--- src/rtl/falling_letter_ctrl.sv ---
`default_nettype none
// +----------------------------------------------------------------------------------------------+
// | falling_letter_ctrl : falling-letter game state (spawn, fall, key match, score and lives).      |
// | Optional macro SPEEDUP_EN: every 8th hit halves the fall divider, up to three times.           |
// | Revision: 1.0                                                                                  |
// +----------------------------------------------------------------------------------------------+
module falling_letter_ctrl #(
    parameter int SLOTS       = 4,
    parameter int Y_TOP       = 0,
    parameter int Y_BOTTOM    = 464,
    parameter int FALL_DIV    = 833333,
    parameter int SPAWN_TICKS = 40,
    parameter int GEN_LAT     = 3,
    parameter int LIVES       = 5
) (
    input  logic                 clk,
    input  logic                 clrn,
    input  logic                 run,
    output logic                 gen_req,
    input  logic [9:0]           gen_x,
    input  logic [7:0]           gen_asc,
    input  logic [143:0]         gen_font,
    input  logic                 key_valid,
    input  logic [7:0]           key_asc,
    output logic [SLOTS-1:0]     slot_valid,
    output logic [SLOTS*10-1:0]  slot_x,
    output logic [SLOTS*10-1:0]  slot_y,
    output logic [SLOTS*8-1:0]   slot_asc,
    output logic [SLOTS*144-1:0] slot_font,
    output logic [9:0]           score,
    output logic [2:0]           lives,
    output logic                 hit,
    output logic                 wrong_key,
    output logic                 game_over
);
    localparam int DIV_W = (FALL_DIV > 1) ? $clog2(FALL_DIV) : 1;
    localparam int SPN_W = (SPAWN_TICKS > 1) ? $clog2(SPAWN_TICKS) : 1;
    localparam int LAT_W = (GEN_LAT > 1) ? $clog2(GEN_LAT) : 1;
    localparam int IDX_W = (SLOTS > 1) ? $clog2(SLOTS) : 1;

    typedef enum logic [0:0] {ST_IDLE = 1'b0, ST_REQ = 1'b1} state_t;

    state_t           state_q, state_d;
    logic [LAT_W-1:0] req_cnt_q, req_cnt_d;
    logic [DIV_W-1:0] div_q, div_d, div_last;
    logic [SPN_W-1:0] spawn_q, spawn_d;
    logic [SLOTS-1:0] valid_q, valid_d;
    logic [9:0]       x_q    [SLOTS];
    logic [9:0]       x_d    [SLOTS];
    logic [9:0]       y_q    [SLOTS];
    logic [9:0]       y_d    [SLOTS];
    logic [7:0]       asc_q  [SLOTS];
    logic [7:0]       asc_d  [SLOTS];
    logic [143:0]     font_q [SLOTS];
    logic [143:0]     font_d [SLOTS];
    logic [9:0]       score_q, score_d;
    logic [2:0]       lives_q, lives_d;
    logic             hit_q, hit_d, wrong_q, wrong_d, over_q, over_d;

    logic             active, tick, attempt, key_hit, free_found;
    logic [IDX_W-1:0] win_idx, free_idx;
    logic [9:0]       best_y, y_inc;
    logic [3:0]       drops;

`ifdef SPEEDUP_EN
    logic [1:0] n_q, n_d;
    logic [2:0] hcnt_q, hcnt_d;

    always_comb begin
        if ((FALL_DIV >> n_q) > 1) div_last = DIV_W'((FALL_DIV >> n_q) - 1);
        else                       div_last = '0;
    end

    always_ff @(posedge clk or negedge clrn) begin
        if (!clrn) begin
            n_q    <= 2'd0;
            hcnt_q <= 3'd0;
        end else begin
            n_q    <= n_d;
            hcnt_q <= hcnt_d;
        end
    end
`else
    assign div_last = DIV_W'(FALL_DIV - 1);
`endif

    assign active = run && !over_q;

    always_comb begin
        state_d    = state_q;
        req_cnt_d  = req_cnt_q;
        div_d      = div_q;
        spawn_d    = spawn_q;
        valid_d    = valid_q;
        x_d        = x_q;
        y_d        = y_q;
        asc_d      = asc_q;
        font_d     = font_q;
        score_d    = score_q;
        lives_d    = lives_q;
        hit_d      = 1'b0;
        wrong_d    = 1'b0;
        over_d     = over_q;
        tick       = 1'b0;
        attempt    = 1'b0;
        key_hit    = 1'b0;
        free_found = 1'b0;
        win_idx    = '0;
        free_idx   = '0;
        best_y     = '0;
        y_inc      = '0;
        drops      = '0;
`ifdef SPEEDUP_EN
        n_d        = n_q;
        hcnt_d     = hcnt_q;
`endif

        if (active) begin
            if (div_q >= div_last) begin
                div_d = '0;
                tick  = 1'b1;
            end else begin
                div_d = div_q + 1'b1;
            end
        end

        // Deepest matching letter wins; strict '>' keeps the lowest index on a tie.
        if (active && key_valid) begin
            for (int i = 0; i < SLOTS; i++) begin
                if (valid_q[i] && asc_q[i] == key_asc && (!key_hit || y_q[i] > best_y)) begin
                    key_hit = 1'b1;
                    win_idx = IDX_W'(i);
                    best_y  = y_q[i];
                end
            end
            if (key_hit) begin
                valid_d[win_idx] = 1'b0;
                hit_d            = 1'b1;
                if (score_q != 10'h3FF) score_d = score_q + 10'd1;
`ifdef SPEEDUP_EN
                hcnt_d = hcnt_q + 3'd1;
                if (hcnt_q == 3'd7 && n_q != 2'd3) begin
                    n_d   = n_q + 2'd1;
                    div_d = '0;
                end
`endif
            end else begin
                wrong_d = 1'b1;
            end
        end

        if (tick) begin
            for (int i = 0; i < SLOTS; i++) begin
                if (valid_q[i] && !(key_hit && win_idx == IDX_W'(i))) begin
                    y_inc  = y_q[i] + 10'd1;
                    y_d[i] = y_inc;
                    if (y_inc >= 10'(Y_BOTTOM)) begin
                        valid_d[i] = 1'b0;
                        drops      = drops + 4'd1;
                    end
                end
            end
            if (spawn_q == SPN_W'(SPAWN_TICKS - 1)) begin
                spawn_d = '0;
                attempt = 1'b1;
            end else begin
                spawn_d = spawn_q + 1'b1;
            end
        end

        if ({1'b0, lives_q} > drops) lives_d = lives_q - drops[2:0];
        else                         lives_d = 3'd0;
        if (lives_d == 3'd0) over_d = 1'b1;

        // Only slots already empty this cycle are eligible, so a same-cycle clear is never reused.
        for (int i = SLOTS - 1; i >= 0; i--) begin
            if (!valid_q[i]) begin
                free_found = 1'b1;
                free_idx   = IDX_W'(i);
            end
        end

        case (state_q)
            ST_IDLE: begin
                if (attempt && free_found) begin
                    state_d   = ST_REQ;
                    req_cnt_d = '0;
                end
            end
            ST_REQ: begin
                if (!active) begin
                    state_d = ST_IDLE;
                end else if (req_cnt_q == LAT_W'(GEN_LAT - 1)) begin
                    state_d = ST_IDLE;
                    if (gen_asc >= 8'h61 && gen_asc <= 8'h7a && free_found) begin
                        valid_d[free_idx] = 1'b1;
                        x_d[free_idx]     = gen_x;
                        y_d[free_idx]     = 10'(Y_TOP);
                        asc_d[free_idx]   = gen_asc;
                        font_d[free_idx]  = gen_font;
                    end
                end else begin
                    req_cnt_d = req_cnt_q + 1'b1;
                end
            end
            default: state_d = ST_IDLE;
        endcase
    end

    always_ff @(posedge clk or negedge clrn) begin
        if (!clrn) begin
            state_q   <= ST_IDLE;
            req_cnt_q <= '0;
            div_q     <= '0;
            spawn_q   <= '0;
            valid_q   <= '0;
            for (int i = 0; i < SLOTS; i++) begin
                x_q[i]    <= '0;
                y_q[i]    <= '0;
                asc_q[i]  <= '0;
                font_q[i] <= '0;
            end
            score_q   <= '0;
            lives_q   <= 3'(LIVES);
            hit_q     <= 1'b0;
            wrong_q   <= 1'b0;
            over_q    <= 1'b0;
        end else begin
            state_q   <= state_d;
            req_cnt_q <= req_cnt_d;
            div_q     <= div_d;
            spawn_q   <= spawn_d;
            valid_q   <= valid_d;
            x_q       <= x_d;
            y_q       <= y_d;
            asc_q     <= asc_d;
            font_q    <= font_d;
            score_q   <= score_d;
            lives_q   <= lives_d;
            hit_q     <= hit_d;
            wrong_q   <= wrong_d;
            over_q    <= over_d;
        end
    end

    generate
        for (genvar g = 0; g < SLOTS; g++) begin : g_slot
            assign slot_x[g*10 +: 10]     = x_q[g];
            assign slot_y[g*10 +: 10]     = y_q[g];
            assign slot_asc[g*8 +: 8]     = asc_q[g];
            assign slot_font[g*144 +: 144] = font_q[g];
        end
    endgenerate

    assign gen_req    = (state_q == ST_REQ);
    assign slot_valid = valid_q;
    assign score      = score_q;
    assign lives      = lives_q;
    assign hit        = hit_q;
    assign wrong_key  = wrong_q;
    assign game_over  = over_q;

endmodule
`default_nettype wire

--- config.mk ---
export PLATFORM = asap7
export DESIGN_NAME = falling_letter_ctrl
export DESIGN_NICKNAME = d
export VERILOG_FILES = /design/src/rtl/falling_letter_ctrl.sv
export SDC_FILE = /design/constraint.sdc
export NUM_CORES = 1
export LEC_CHECK = 0
export BUFFER_PORTS_ARGS = -buffer_cell BUFx4_ASAP7_75t_R
export CELL_PAD_IN_SITES_DETAIL_PLACEMENT = 0
export CELL_PAD_IN_SITES_GLOBAL_PLACEMENT = 2
export CORE_ASPECT_RATIO = 1.2
export CORE_MARGIN = 1
export CORE_UTILIZATION = 34
export CORNER = TC
export CTS_BUF_LIST = BUFx4_ASAP7_75t_R BUFx8_ASAP7_75t_R
export CTS_CLUSTER_SIZE = 12
export DETAILED_ROUTE_END_ITERATION = 7
export HOLD_SLACK_MARGIN = 10.0
export PLACE_DENSITY = 0.86
export SYNTH_ARGS = -nofsm -noshare
export SYNTH_HDL_FRONTEND = slang
export SYNTH_SLANG_ARGS = --single-unit
export TNS_END_PERCENT = 20
--- constraint.sdc ---
# times in ps, capacitances in fF
create_clock -name clk -period 1128 [get_ports clk]
set_input_delay 56.4 -clock clk [delete_from_list [all_inputs] [get_ports clk]]
set_output_delay 56.4 -clock clk [all_outputs]
set_load 1 [all_outputs]
--- asap7_excerpts/config.mk ---
# Excerpt of asap7/config.mk
# The design's config.mk overrides what is set with ?=.
export DONT_USE_CELLS          = *x1p*_ASAP7* *xp*_ASAP7*
export DONT_USE_CELLS          += SDF* ICG*
export IO_PLACER_H             ?= M4
export IO_PLACER_V             ?= M5
export PLACE_DENSITY ?= 0.60
export MIN_ROUTING_LAYER       ?= M2
export MIN_CLK_ROUTING_LAYER   ?= M4
export MAX_ROUTING_LAYER       ?= M7
--- asap7_excerpts/tech.lef ---
# Excerpt of asap7/lef/asap7_tech_1x_201209.lef
LAYER M1
  TYPE ROUTING ;
  DIRECTION VERTICAL ;
  PITCH 0.036 ;
  WIDTH 0.018 ;
END M1
LAYER M2
  TYPE ROUTING ;
  DIRECTION HORIZONTAL ;
  WIDTH 0.018 ;
  PITCH 0.045 0.036 ;
END M2
LAYER M3
  TYPE ROUTING ;
  DIRECTION VERTICAL ;
  PITCH 0.036 ;
  WIDTH 0.018 ;
END M3
LAYER M4
  TYPE ROUTING ;
  DIRECTION HORIZONTAL ;
  PITCH 0.048 ;
  WIDTH 0.024 ;
END M4
LAYER M5
  TYPE ROUTING ;
  DIRECTION VERTICAL ;
  PITCH 0.048 ;
  WIDTH 0.024 ;
END M5
LAYER M6
  TYPE ROUTING ;
  DIRECTION HORIZONTAL ;
  PITCH 0.064 ;
  WIDTH 0.032 ;
END M6
LAYER M7
  TYPE ROUTING ;
  DIRECTION VERTICAL ;
  PITCH 0.064 ;
  WIDTH 0.032 ;
  TYPE ROUTING ;
  DIRECTION VERTICAL ;
END M7
# Excerpt of asap7/lef/asap7sc7p5t_28_R_1x_220121a.lef
SITE asap7sc7p5t
  CLASS CORE ;
  SIZE 0.054 BY 0.270 ;
END asap7sc7p5t
--- asap7_excerpts/setRC.tcl ---
# Excerpt of asap7/setRC.tcl
# Resistance in kohm and capacitance in fF, per um of wire. Final timing uses extracted values instead.
set_layer_rc -layer M2 -resistance 4.62311E-02 -capacitance 1.84542E-01
set_layer_rc -layer M3 -resistance 3.63251E-02 -capacitance 1.53955E-01
set_layer_rc -layer M4 -resistance 2.03083E-02 -capacitance 1.89434E-01
set_layer_rc -layer M5 -resistance 1.93005E-02 -capacitance 1.71593E-01
set_layer_rc -layer M6 -resistance 1.18619E-02 -capacitance 1.76146E-01
set_layer_rc -layer M7 -resistance 1.25311E-02 -capacitance 1.47030E-01
set_wire_rc -signal -resistance 3.23151E-02 -capacitance 1.73323E-01
set_wire_rc -clock -resistance 5.13971E-02 -capacitance 1.44549E-01
--- asap7_excerpts/cells.lib ---
/* Excerpt of the cell library that the flow read, with its values unchanged. It holds, for a
   selection of cell families, the type with the most instances after synthesis of the first run.
   Some cells of the worst setup path after synthesis of the first run are included. Delay tables
   are given for some arcs of that path. Of an arc's conditions, only those that set its delay on
   the path are kept. The other tables are samples, cut to their first index points. Units and
   nominal conditions, the same in each file, are given once. Everything else is left out. */
/* asap7/lib/NLDM/asap7sc7p5t_AO_RVT_TT_nldm_211120.lib.gz */
library (asap7sc7p5t_AO_RVT_TT_nldm_211120) {
  delay_model : table_lookup;
  capacitive_load_unit (1,ff);
  leakage_power_unit : "1pW";
  time_unit : "1ps";
  voltage_unit : "1V";
  nom_temperature : 25;
  nom_voltage : 0.7;
  operating_conditions (PVT_0P7V_25C) {
    process : 1;
    temperature : 25;
    voltage : 0.7;
  }
  lu_table_template (delay_template_7x7_x1) {
    variable_1 : input_net_transition;
    variable_2 : total_output_net_capacitance;
  }
  cell (AO22x2_ASAP7_75t_R) {
    area : 0.1458;
    pin (Y) {
      direction : output;
      function : "(A1 * A2) + (B1 * B2)";
      timing () {
        related_pin : "B1";
        timing_sense : positive_unate;
        timing_type : combinational;
        when : "(!A1 * A2 * B2)";
        cell_fall (delay_template_7x7_x1) {
          index_1 ("5, 10, 20, 40, 80, 160, 320");
          index_2 ("1.44, 2.88, 5.76, 11.52, 23.04, 46.08, 92.16");
          values ( \
            "26.075, 29.6046, 35.3945, 45.5473, 64.6496, 102.234, 177.153", \
            "27.6212, 31.1223, 36.8891, 47.0587, 66.1307, 103.716, 178.652", \
            "30.5679, 34.0833, 39.8921, 50.0502, 69.1624, 106.754, 181.677", \
            "37.2346, 40.7668, 46.4842, 56.6535, 75.8342, 113.368, 188.313", \
            "47.1087, 50.7805, 56.744, 67.0725, 86.2154, 123.825, 198.741", \
            "60.7316, 64.7755, 71.0233, 81.4097, 100.723, 138.477, 213.394", \
            "79.4971, 84.0362, 90.7997, 101.474, 120.797, 158.448, 233.59" \
          );
        }
      }
    }
    pin (A1) {
      direction : input;
      capacitance : 0.510194;
    }
    pin (A2) {
      direction : input;
      capacitance : 0.558678;
    }
    pin (B1) {
      direction : input;
      capacitance : 0.546109;
    }
    pin (B2) {
      direction : input;
      capacitance : 0.584891;
    }
  }
}
/* asap7/lib/NLDM/asap7sc7p5t_INVBUF_RVT_TT_nldm_220122.lib.gz */
library (asap7sc7p5t_INVBUF_RVT_TT_nldm_211120) {
  cell (INVx1_ASAP7_75t_R) {
    area : 0.04374;
    leakage_power () {
      value : 51.1588;
    }
    pin (Y) {
      direction : output;
      function : "!A";
    }
    pin (A) {
      direction : input;
      capacitance : 0.619928;
    }
  }
}
/* asap7/lib/NLDM/asap7sc7p5t_SEQ_RVT_TT_nldm_220123.lib */
library (asap7sc7p5t_SEQ_RVT_TT_nldm_220123) {
  power_lut_template (passive_power_template_7x1) {
    variable_1 : input_transition_time;
  }
  cell (DFFASRHQNx1_ASAP7_75t_R) {
    area : 0.37908;
    leakage_power () {
      value : 288.555;
    }
    pin (QN) {
      direction : output;
      function : "IQN";
    }
    pin (CLK) {
      direction : input;
      capacitance : 0.462899;
      internal_power () {
        when : "(!D * !RESETN * !SETN * !QN)";
        rise_power (passive_power_template_7x1) {
          index_1 ("5, 10, 20");
          values ( \
            "0.267014, 0.264108, 0.259228" \
          );
        }
      }
    }
    pin (D) {
      direction : input;
      capacitance : 0.561679;
    }
    pin (RESETN) {
      direction : input;
      capacitance : 0.73979;
    }
    pin (SETN) {
      direction : input;
      capacitance : 1.07945;
    }
    ff (IQN,IQNN) {
      clear : "!SETN";
      clocked_on : "CLK";
      next_state : "!D";
      preset : "!RESETN";
    }
  }
}
/* asap7/lib/NLDM/asap7sc7p5t_SIMPLE_RVT_TT_nldm_211120.lib.gz */
library (asap7sc7p5t_SIMPLE_RVT_TT_nldm_211120) {
  lu_table_template (delay_template_7x7_x1) {
    variable_1 : input_net_transition;
    variable_2 : total_output_net_capacitance;
  }
  cell (FAx1_ASAP7_75t_R) {
    area : 0.20412;
    pin (CON) {
      direction : output;
      function : "(!A * !B) + (!A * !CI) + (!B * !CI)";
    }
    pin (SN) {
      direction : output;
      function : "(A * B * !CI) + (A * !B * CI) + (!A * B * CI) + (!A * !B * !CI)";
      timing () {
        related_pin : "A";
        timing_sense : non_unate;
        timing_type : combinational;
        cell_fall (delay_template_7x7_x1) {
          index_1 ("5, 10, 20, 40, 80, 160, 320");
          index_2 ("0.72, 1.44, 2.88, 5.76, 11.52, 23.04, 46.08");
          values ( \
            "37.6963, 51.3093, 78.3153, 132.082, 239.667, 454.562, 884.123", \
            "39.3548, 52.9734, 79.995, 133.815, 240.946, 456.238, 885.907", \
            "42.1307, 55.8425, 82.9065, 136.755, 244.419, 459.025, 888.839", \
            "47.0917, 61.0362, 88.2461, 142.136, 249.527, 464.648, 894.369", \
            "55.6047, 70.3093, 98.3887, 152.604, 260.306, 474.938, 904.878", \
            "67.7653, 84.6533, 115.676, 172.79, 281.678, 496.243, 925.904", \
            "84.3929, 104.556, 141.272, 205.153, 319.879, 538.53, 966.149" \
          );
        }
      }
    }
    pin (A) {
      direction : input;
      capacitance : 1.82696;
    }
    pin (B) {
      direction : input;
      capacitance : 1.99671;
    }
    pin (CI) {
      direction : input;
      capacitance : 1.49446;
    }
  }
  cell (NAND2x1_ASAP7_75t_R) {
    area : 0.08748;
    leakage_power () {
      value : 91.2355;
    }
    pin (Y) {
      direction : output;
      function : "(!A) + (!B)";
    }
    pin (A) {
      direction : input;
      capacitance : 0.990183;
    }
    pin (B) {
      direction : input;
      capacitance : 0.990331;
    }
  }
}
# The excerpt's cells in the synthesized netlist of the first run
[synth_cell_usage]
columns = ["cell_type", "count", "area_um2"]
rows = [
  ["INVx1", 751, 32.849],
  ["DFFASRHQNx1", 737, 279.382],
  ["NAND2x1", 385, 33.680],
  ["FAx1", 2, 0.408],
  ["AO22x2", 1, 0.146],
  ["other types (42)", 1817, 177.205],
  ["total", 3693, 523.670],
]

# Cell delays on the worst setup path before layout of the first run
# Ideal clock, no wire load.
[synth_path_start]
kind = "register to register"
launch_clk_at_ps = 0.0
[synth_arcs]
columns = ["cell_type", "pins", "edges", "in_slew_ps", "load_fF", "cell_delay_ps", "out_arrival_ps"]
rows = [
  ["DFFASRHQNx1", "CLK to QN", "rise to rise", 0.0, 3.42, 65.9, 65.9],
  ["XNOR2x2", "A to Y", "rise to fall", 43.8, 1.06, 42.9, 108.8],
  ["OR5x1", "C to Y", "fall to fall", 11.1, 1.54, 49.4, 158.2],
  ["OR5x1", "E to Y", "fall to fall", 22.4, 0.57, 47.9, 206.0],
  ["AO21x1", "A2 to Y", "fall to fall", 15.1, 2.06, 27.1, 233.1],
  ["AO22x2", "B1 to Y", "fall to fall", 18.7, 3.61, 35.2, 268.3],
  ["OR3x2", "A to Y", "fall to fall", 18.8, 3.72, 42.1, 310.4],
  ["AO31x2", "A2 to Y", "fall to fall", 22.4, 4.35, 29.4, 339.8],
  ["BUFx6f", "A to Y", "fall to fall", 18.7, 7.16, 23.9, 363.7],
  ["OR3x1", "C to Y", "fall to fall", 12.9, 0.57, 28.9, 392.6],
  ["OA21x2", "B to Y", "fall to fall", 11.4, 1.82, 20.0, 412.6],
  ["OA21x2", "B to Y", "fall to fall", 12.7, 2.48, 21.8, 434.5],
  ["(+14 left out)", "n/a", "n/a", "n/a", "n/a", "n/a", "n/a"],
  ["FAx1", "A to SN", "rise to fall", 18.5, 4.09, 105.1, 907.4],
  ["OR5x1", "A to Y", "fall to fall", 84.0, 0.62, 54.1, 961.5],
  ["INVx1", "A to Y", "fall to rise", 16.5, 0.54, 9.7, 971.2],
  ["OR3x1", "B to Y", "rise to rise", 10.3, 2.22, 21.9, 993.1],
  ["OR3x1", "C to Y", "rise to rise", 22.7, 1.93, 24.9, 1018.0],
  ["NAND2x1", "B to Y", "rise to fall", 20.3, 1.49, 13.3, 1031.3],
  ["FAx1", "CI to CON", "fall to rise", 16.9, 1.12, 25.4, 1056.7],
  ["INVx1", "A to Y", "rise to fall", 41.5, 1.84, 20.0, 1076.7],
  ["AND2x2", "A to Y", "fall to fall", 22.1, 0.49, 24.1, 1100.7],
  ["OA31x2", "B1 to Y", "fall to fall", 7.9, 0.47, 24.7, 1125.4],
  ["OR5x1", "C to Y", "fall to fall", 10.1, 2.34, 53.2, 1178.6],
  ["NAND3x1", "B to Y", "fall to rise", 27.8, 0.56, 19.2, 1197.8],
]
[synth_capture]
arrival_ps = 1197.8
required_time_ps = 1099.7
path_slack_ps = -98.1

==> summary.md, run 1 <==
| Metric | Value |
|---|---|
| WL M4 | `3.18 mm` |
| Vias in the first global route | `37.8k` |
| Synth area leaders | `DFFASRHQNx1 (53%), OA21x2 (6.9%), NAND2x1 (6.4%), AO21x1 (6.4%), INVx1 (6.3%)` |
| Worst setup margin | `-41.9 ps` |
| CTS Sinks | `737` |
| Pwr/cell area | `1840 nW/um2` |
| Most used cell, CP | `OR4x1` |
| Boundary Pins | `883` |
| Unrepaired setup endpoints after global routing | `yes` |
| HP Class | `in2async` |
| Vias | `42.9k` |
| Die Height | `45.0 um` |
| Clock Root Buffer | `BUFx8` |
| Worst-path maximum fanout | `6` |
| Area of the die | `1700 um2` |
| Setup violations, final | `3` |
| Netlist Area Pre-Place | `524 um2` |
| Critical Path End Type | `flop` |
| Share of the yosys chip area belonging to registers | `53.4%` |
| Area growth syn-to-layout | `36.5%` |
| Outcome | `finished, violations left` |
| H-tree Lvls | `3` |
| Initial Util | `between 30 and 40%` |
| TritonCTS buffer count | `92` |
| Yosys top cell area share | `53.4%` |
| Commonest register cell after synthesis | `DFFASRHQNx1` |
| Yosys reg bits | `737` |
| Static Leak | `between 700 and 800 nW` |
| Post-route DRC | `0` |
| Worst Path Buf+Inv | `5` |
| Most common cell after layout, fill and taps aside | `BUFx4` |
| Cells after DPL | `5642` |
| Average wire per cell in the routed design | `2.87 um` |
| Relative slew slack | `7.79%` |
| Synth Area per Inst | `0.142 um2` |
| Finished Layout Cells | `6221` |
| Crit-path max cell delay | `67 ps` |
| Cells after synthesis | `about 3.7k` |
| Pre-CTS setup slack | `-57.7 ps` |
| Ant. Diodes | `0` |
| Fmax | `between 0.8 and 0.9 GHz` |
| Clock latency at the later pin of the worst-skew pair | `102 ps` |
| Critical path type | `reg2reg` |
| Max Root-Sink Buffers | `3` |
| WHS | `17.6 ps` |
| PortBufs | `882` |
| WP data arrival | `1262 ps` |
| Row cnt | `158` |
| Skew final | `9.77 ps` |
| Dpl hpwl | `12.6 mm` |
| Pin count of the biggest net entering global routing | `between 150 and 200` |
| M2 WL | `6.24 mm` |
| Antenna-violating nets left | `0` |
| Cell family with most CP delay | `simple AND/OR/NAND/NOR gates` |
| Number of synthesis warnings | `1` |
| Async set-reset flop share out of synthesis | `100%` |
| Actual slew at the worst max-slew pin | `between 200 and 300 ps` |
| Yosys cell types | `between 40 and 50` |
| Critical path's slowest cell | `DFFASRHQNx1` |
| Die X | `approximately 38 um` |
| Share of cells above drive strength 1 | `40.6%` |
| Initial drt markers | `840` |
| Final Hold Viols | `0` |
| Final Util | `46.9%` |
| Period utilisation layout | `104%` |
| Nets@finish | `5940` |
| Gpl congestion | `around 0.6` |
| First-pass GRT wire length | `25.2 mm` |
| Drt pass-1 iters | `4` |
| Multi-input gate area | `between 150 and 200 um2` |
| WP data required | `between 1000 and 1500 ps` |
| Worst IR Drop VDD | `0.936 mV` |
| Failing checks | `negative setup slack` |
| Tot GR Track Use | `12.2%` |
| Crit path time final | `1170 ps` |
| M3 wire len | `7.73 mm` |
| Reg area | `279 um2` |
| Area leader, netlist | `DFFASRHQNx1` |
| Clk pin slew, worst setup/hold paths | `15 ps` |
| Number of fill cells | `7901` |
| Nature of the critical path startpoint | `flop` |
| DR vias/cell | `6.90` |
| Most frequent cells in the layout | `BUFx4 (910), INVx1 (749), DFFASRHQNx1 (737), TIEHIx1 (737), BUFx2 (402)` |
| Total gr overflow | `0` |
| CTS tree | `built` |
| Detailed Route WL | `17.8 mm` |
| TNS Setup | `-120 ps` |
| Core Region | `1530 um2` |
| Final Max Slew Viols | `0` |
| Max_cap viols | `0` |
## kinds of logic (layout without fill, tap and decap cells)
kind of cell	count (synthesis)	in the layout	share of synthesized area (%)
and+or+nand+nor	1040	1040	17.9
buffers and inverters	969	2364	9.42
AOI/OAI and AO/OA	848	849	16.3
DFF	737	737	53.4
xor gates and xnor gates	87	87	2.69
adders and majority gates	11	11	0.303
other	1	737	0.00835
## state kept, by name, summed over array words and instances (netlist names)
| register | flops |
|---|---|
| div_q | 20 |
| game_over | 1 |
| gen_req | 1 |
| hit | 1 |
| lives | 3 |
| req_cnt_q | 2 |
| score | 10 |
| slot_asc | 32 |
| slot_font | 576 |
| slot_valid | 4 |
| slot_x | 40 |
| slot_y | 40 |
| spawn_q | 6 |
| wrong_key | 1 |
## power breakdown
| group | internal, W | total, W | switching [W] |
|---|---|---|---|
| Sequential | 0.000545 | 0.000545 | 0 |
| Clock | 0.000382 | 0.000673 | 0.000291 |
| Combinational | 0.0000375 | 0.0000956 | 0.0000576 |
| Total | 0.000964 | 0.00131 | 0.000349 |
## per-stage QoR
step | cell area [um2] | total power [W]
after floorplan | 556 | 0.000582
after detailed placement | 657 | 0.000628
after global placement | 657 | 0.000627
after global routing | 715 | 0.00135
after CTS | 711 | 0.00132
final | 715 | 0.00131
## cell usage after synthesis (all sizes together) (32+ instances only)
master / instances
AND2: 217
AO21: 385
INV: 751
XNOR2: 63
OA21: 355
BUF: 218
OR4: 32
OR3: 59
DFFASRHQN: 737
NOR2: 38
NAND2: 385
AND3: 221
## area by class of cell
cell class	instances	area share, %
clock buffer	140	3.13
tie	737	4.51
multi-input combinational	1987	27.4
inverter	751	4.60
sequential	737	39.1
tap	396	1.62
timing repair buffer	1458	19.5
clock inverter	15	0.224
## worst paths after layout
| kind | startpoint | end | slack [ps] | depth (start not counted) |
|---|---|---|---|---|
| worst max-delay path | slot_asc[3]$_DFFE_PN0P_ | lives[1]$_DFF_PN0_ | -42 | 35 |
| worst min-delay path | clrn | slot_font[505]$_DFFE_PN0P_ | 18 | 4 |
| worst max register to register | slot_asc[3]$_DFFE_PN0P_ | lives[1]$_DFF_PN0_ | -42 | 35 |
| worst min register to register | spawn_q[5]$_DFFE_PN0P_ | spawn_q[5]$_DFFE_PN0P_ | 57 | 1 |
| max in group asynchronous | clrn | slot_y[16]$_DFF_PN0_ | 967 | 5 |
| min in group clk | gen_font[114] | slot_font[258]$_DFFE_PN0P_ | 21 | 3 |
## what timing repair did
item,4_1_cts,5_1_grt
endpoints found under the setup margin,3,3
gates cloned,1,0
hold buffers,403,0
pin swaps,18,21
hold endpoints to repair,737,0
setup buffers,7,6
## worst register-to-register path, delay by kind of cell (launching register included)
| kind | cells | stage delay, ps |
|---|---|---|
| simple gates | 15 | 533 |
| compound gates | 12 | 332 |
| buf+inv | 5 | 112 |
| fa+ha+maj | 2 | 80 |
| flops | 1 | 67 |
| xor+xnor | 1 | 40 |
## per-layer routing
layer	global-route usage, %	vias up	share of wire [%]
M1	-	15000	-
M2	27.2	24000	35
M3	22.2	3375	43
M4	8.46	538	18
M5	3.07	9	3.7
M6	0.0252	5	0.022
M7	0.0846	-	0.084
Note: power is estimated with default switching activity, not from simulation.
==> inputs of run 2 (changes only) <==
--- a/config.mk
+++ b/config.mk
@@ -16,7 +16,8 @@
 export CTS_CLUSTER_SIZE = 12
 export DETAILED_ROUTE_END_ITERATION = 7
 export HOLD_SLACK_MARGIN = 10.0
-export PLACE_DENSITY = 0.86
+export PLACE_DENSITY = 0.84
+export SLEW_MARGIN = 15
 export SYNTH_ARGS = -nofsm -noshare
 export SYNTH_HDL_FRONTEND = slang
 export SYNTH_SLANG_ARGS = --single-unit
==> run 2 against run 1 <==
The flow still finishes with violations (negative setup slack); sequential power hardly changed; critical path type unchanged; critical endpoint is now game_over$_DFFE_PN0P_; register-to-register slack worse by 10 ps; power is 1.8% higher.
==> summary.md, run 2 (synthesis results as in run 1) <==
| Metric | Value |
|---|---|
| Number of fill cells | `7968 (+0.85%)` |
| TNS Setup | `-126 ps (-6.08 ps)` |
| Worst-path maximum fanout | `6 (unchanged)` |
| Final Max Slew Viols | `0 (unchanged)` |
| M3 wire len | `7.70 mm (-0.47%)` |
| Die Height | `45.0 um (unchanged)` |
| M2 WL | `6.50 mm (+4.1%)` |
| Nets@finish | `5934 (-0.10%)` |
| DR vias/cell | `6.91 (+0.15%)` |
| Vias in the first global route | `37.4k (-1.1%)` |
| Clock latency at the later pin of the worst-skew pair | `103 ps (about the same)` |
| H-tree Lvls | `3 (unchanged)` |
| Failing checks | `negative setup slack` |
| Cells after DPL | `5658 (+0.28%)` |
| Cell family with most CP delay | `simple AND/OR/NAND/NOR gates` |
| Row cnt | `158 (unchanged)` |
| Outcome | `finished, violations left` |
| Area growth syn-to-layout | `36.8%` |
| Detailed Route WL | `18.0 mm (+0.87%)` |
| Worst IR Drop VDD | `0.953 mV (+1.8%)` |
| Crit path time final | `1180 ps (+10.3 ps)` |
| Crit-path max cell delay | `68 ps (about the same)` |
| Initial Util | `34.3% (unchanged)` |
| Average wire per cell in the routed design | `2.89 um (+0.81%)` |
| Max reg flops | `576 (unchanged)` |
| Critical path type | `reg2reg` |
| Drt pass-1 iters | `5 (+1)` |
| Relative slew slack | `7.67% (-0.12 points)` |
| Gpl congestion | `0.602 (+0.67%)` |
| Boundary Pins | `883 (unchanged)` |
| CTS tree | `built` |
| Total gr overflow | `0 (unchanged)` |
| Setup violations, final | `3 (unchanged)` |
| Unrepaired setup endpoints after global routing | `yes` |
| Vias | `43.0k (+0.21%)` |
| PortBufs | `882 (unchanged)` |
| Critical Path End Type | `flop` |
| Tot GR Track Use | `12.3% (+0.098 points)` |
| Final Hold Viols | `0 (unchanged)` |
| TritonCTS buffer count | `92 (unchanged)` |
| Actual slew at the worst max-slew pin | `295 ps (+0.388 ps)` |
| HP Class | `in2reg` |
| Fmax | `0.847 GHz (-0.88%)` |
| Post-route DRC | `0 (unchanged)` |
| Worst Path Buf+Inv | `6 (+1)` |
| Die X | `37.8 um (unchanged)` |
| Skew final | `9.88 ps (+0.113 ps)` |
| Period utilisation layout | `105% (+0.92 points)` |
| WP data required | `1205 ps (-15 ps)` |
| Most common cell after layout, fill and taps aside | `BUFx4` |
| Worst setup margin | `-52.2 ps (-10.3 ps)` |
| Core Region | `1530 um2 (unchanged)` |
| Dpl hpwl | `12.7 mm (+0.77%)` |
| Clock Root Buffer | `BUFx8` |
| Critical path's slowest cell | `DFFASRHQNx1` |
| Initial drt markers | `900 (+7.1%)` |
| Nature of the critical path startpoint | `flop` |
| Area of the die | `1700 um2 (unchanged)` |
| CTS Sinks | `737 (unchanged)` |
| WP data arrival | `1258 ps (-5 ps)` |
| Pin count of the biggest net entering global routing | `141 (-15%)` |
| Pwr/cell area | `1870 nW/um2 (+1.5%)` |
| Max Root-Sink Buffers | `3 (unchanged)` |
| Most used cell, CP | `OR4x1` |
| Share of cells above drive strength 1 | `40.6% (about the same)` |
| Finished Layout Cells | `6225 (+0.064%)` |
| Clk pin slew, worst setup/hold paths | `16 ps (about the same)` |
| Max_cap viols | `0 (unchanged)` |
| First-pass GRT wire length | `25.3 mm (+0.45%)` |
| Ant. Diodes | `0 (unchanged)` |
| WL M4 | `3.10 mm (-2.5%)` |
| Antenna-violating nets left | `0 (unchanged)` |
| Most frequent cells in the layout | `BUFx4 (916), INVx1 (750), DFFASRHQNx1 (737), TIEHIx1 (737), NAND2x1 (385)` |
| Static Leak | `743 nW (+0.82%)` |
==> run 2: cell count changes in the layout (fill, tap and decap cells not counted), sizes merged <==
cell	before	now
INV	764	765
AO21	385	386
CKINVDC	2	1
OA21	355	356
BUF	1598	1600
==> run 2: repair_timing <==
item,in CTS,in global routing
setup buffers,7,7
hold buffers,375,1
gates cloned,3,0
pin swaps,24,22
setup endpoints to repair,3,3
endpoints found under the hold margin,744,9
==> run 2: area by class of cell <==
type	count	area, um2	share of cell area (%)
Timing Repair Buffer	1450	139	19.5
Clock buffer	150	23.7	3.31
Tap cell	396	11.5	1.61
Multi-Input combinational cell	1989	196	27.3
Tie cell	737	32.2	4.50
Clock inverter	15	1.44	0.201
Inverter	751	32.9	4.59
Sequential cell	737	279	39.0
==> run 2: metal layers <==
metal	up-vias	part of all wire, %	GRT usage (%)
M1	15000	-	-
M2	24200	36	28.2
M4	575	17	8.16
M7	-	0	0
M5	8	3.7	2.96
M6	0	0.18	0.202
M3	3269	43	22.0
==> run 2: path summary, 6_finish.rpt <==
kind	slack (ps)	cells after the start	endpoint	start
max in group asynchronous	814	7	lives[2]$_DFF_PN1_	clrn
min in group asynchronous	33	5	slot_font[74]$_DFFE_PN0P_	clrn
hold reg to reg	56	1	spawn_q[5]$_DFFE_PN0P_	spawn_q[5]$_DFFE_PN0P_
setup / recovery	-52	36	game_over$_DFFE_PN0P_	slot_asc[6]$_DFFE_PN0P_
setup reg to reg	-52	36	game_over$_DFFE_PN0P_	slot_asc[6]$_DFFE_PN0P_
hold / removal	23	4	slot_font[463]$_DFFE_PN0P_	gen_font[31]
==> run 2: stage by stage <==
| stage | setup WS [ps] | power [W] | util (%) | cell area [um2] | hold slack, ps |
|---|---|---|---|---|---|
| finish | -52.2 | 0.00134 | 47.0 | 716 | 23.2 |
| global route | -79.1 | 0.00138 | 47.0 | 716 | 10.6 |
| floorplan | -91.2 | 0.000582 | - | 556 | 29.7 |
| CTS | -51.5 | 0.00134 | 46.7 | 712 | 10.1 |
| global placement | -58.7 | 0.000628 | 43.1 | 658 | 56.7 |
| detailed placement | -70.3 | 0.000628 | 43.1 | 658 | 57.0 |
==> run 2: worst reg2reg max path, delay by kind of cell (launching register included) <==
kind | cells | stage delay [ps]
flops | 1 | 68
simple gates | 15 | 481
fa+ha+maj | 2 | 70
buf+inv | 6 | 128
compound gates | 12 | 369
xor+xnor | 1 | 42
==> run 2: where the power goes <==
part	switching (W)	internal (W)	leakage (nW)	total, W
logic	0.0000570	0.0000366	580	0.0000942
registers	0	0.000545	129	0.000545
clock network	0.000295	0.000403	33.0	0.000698
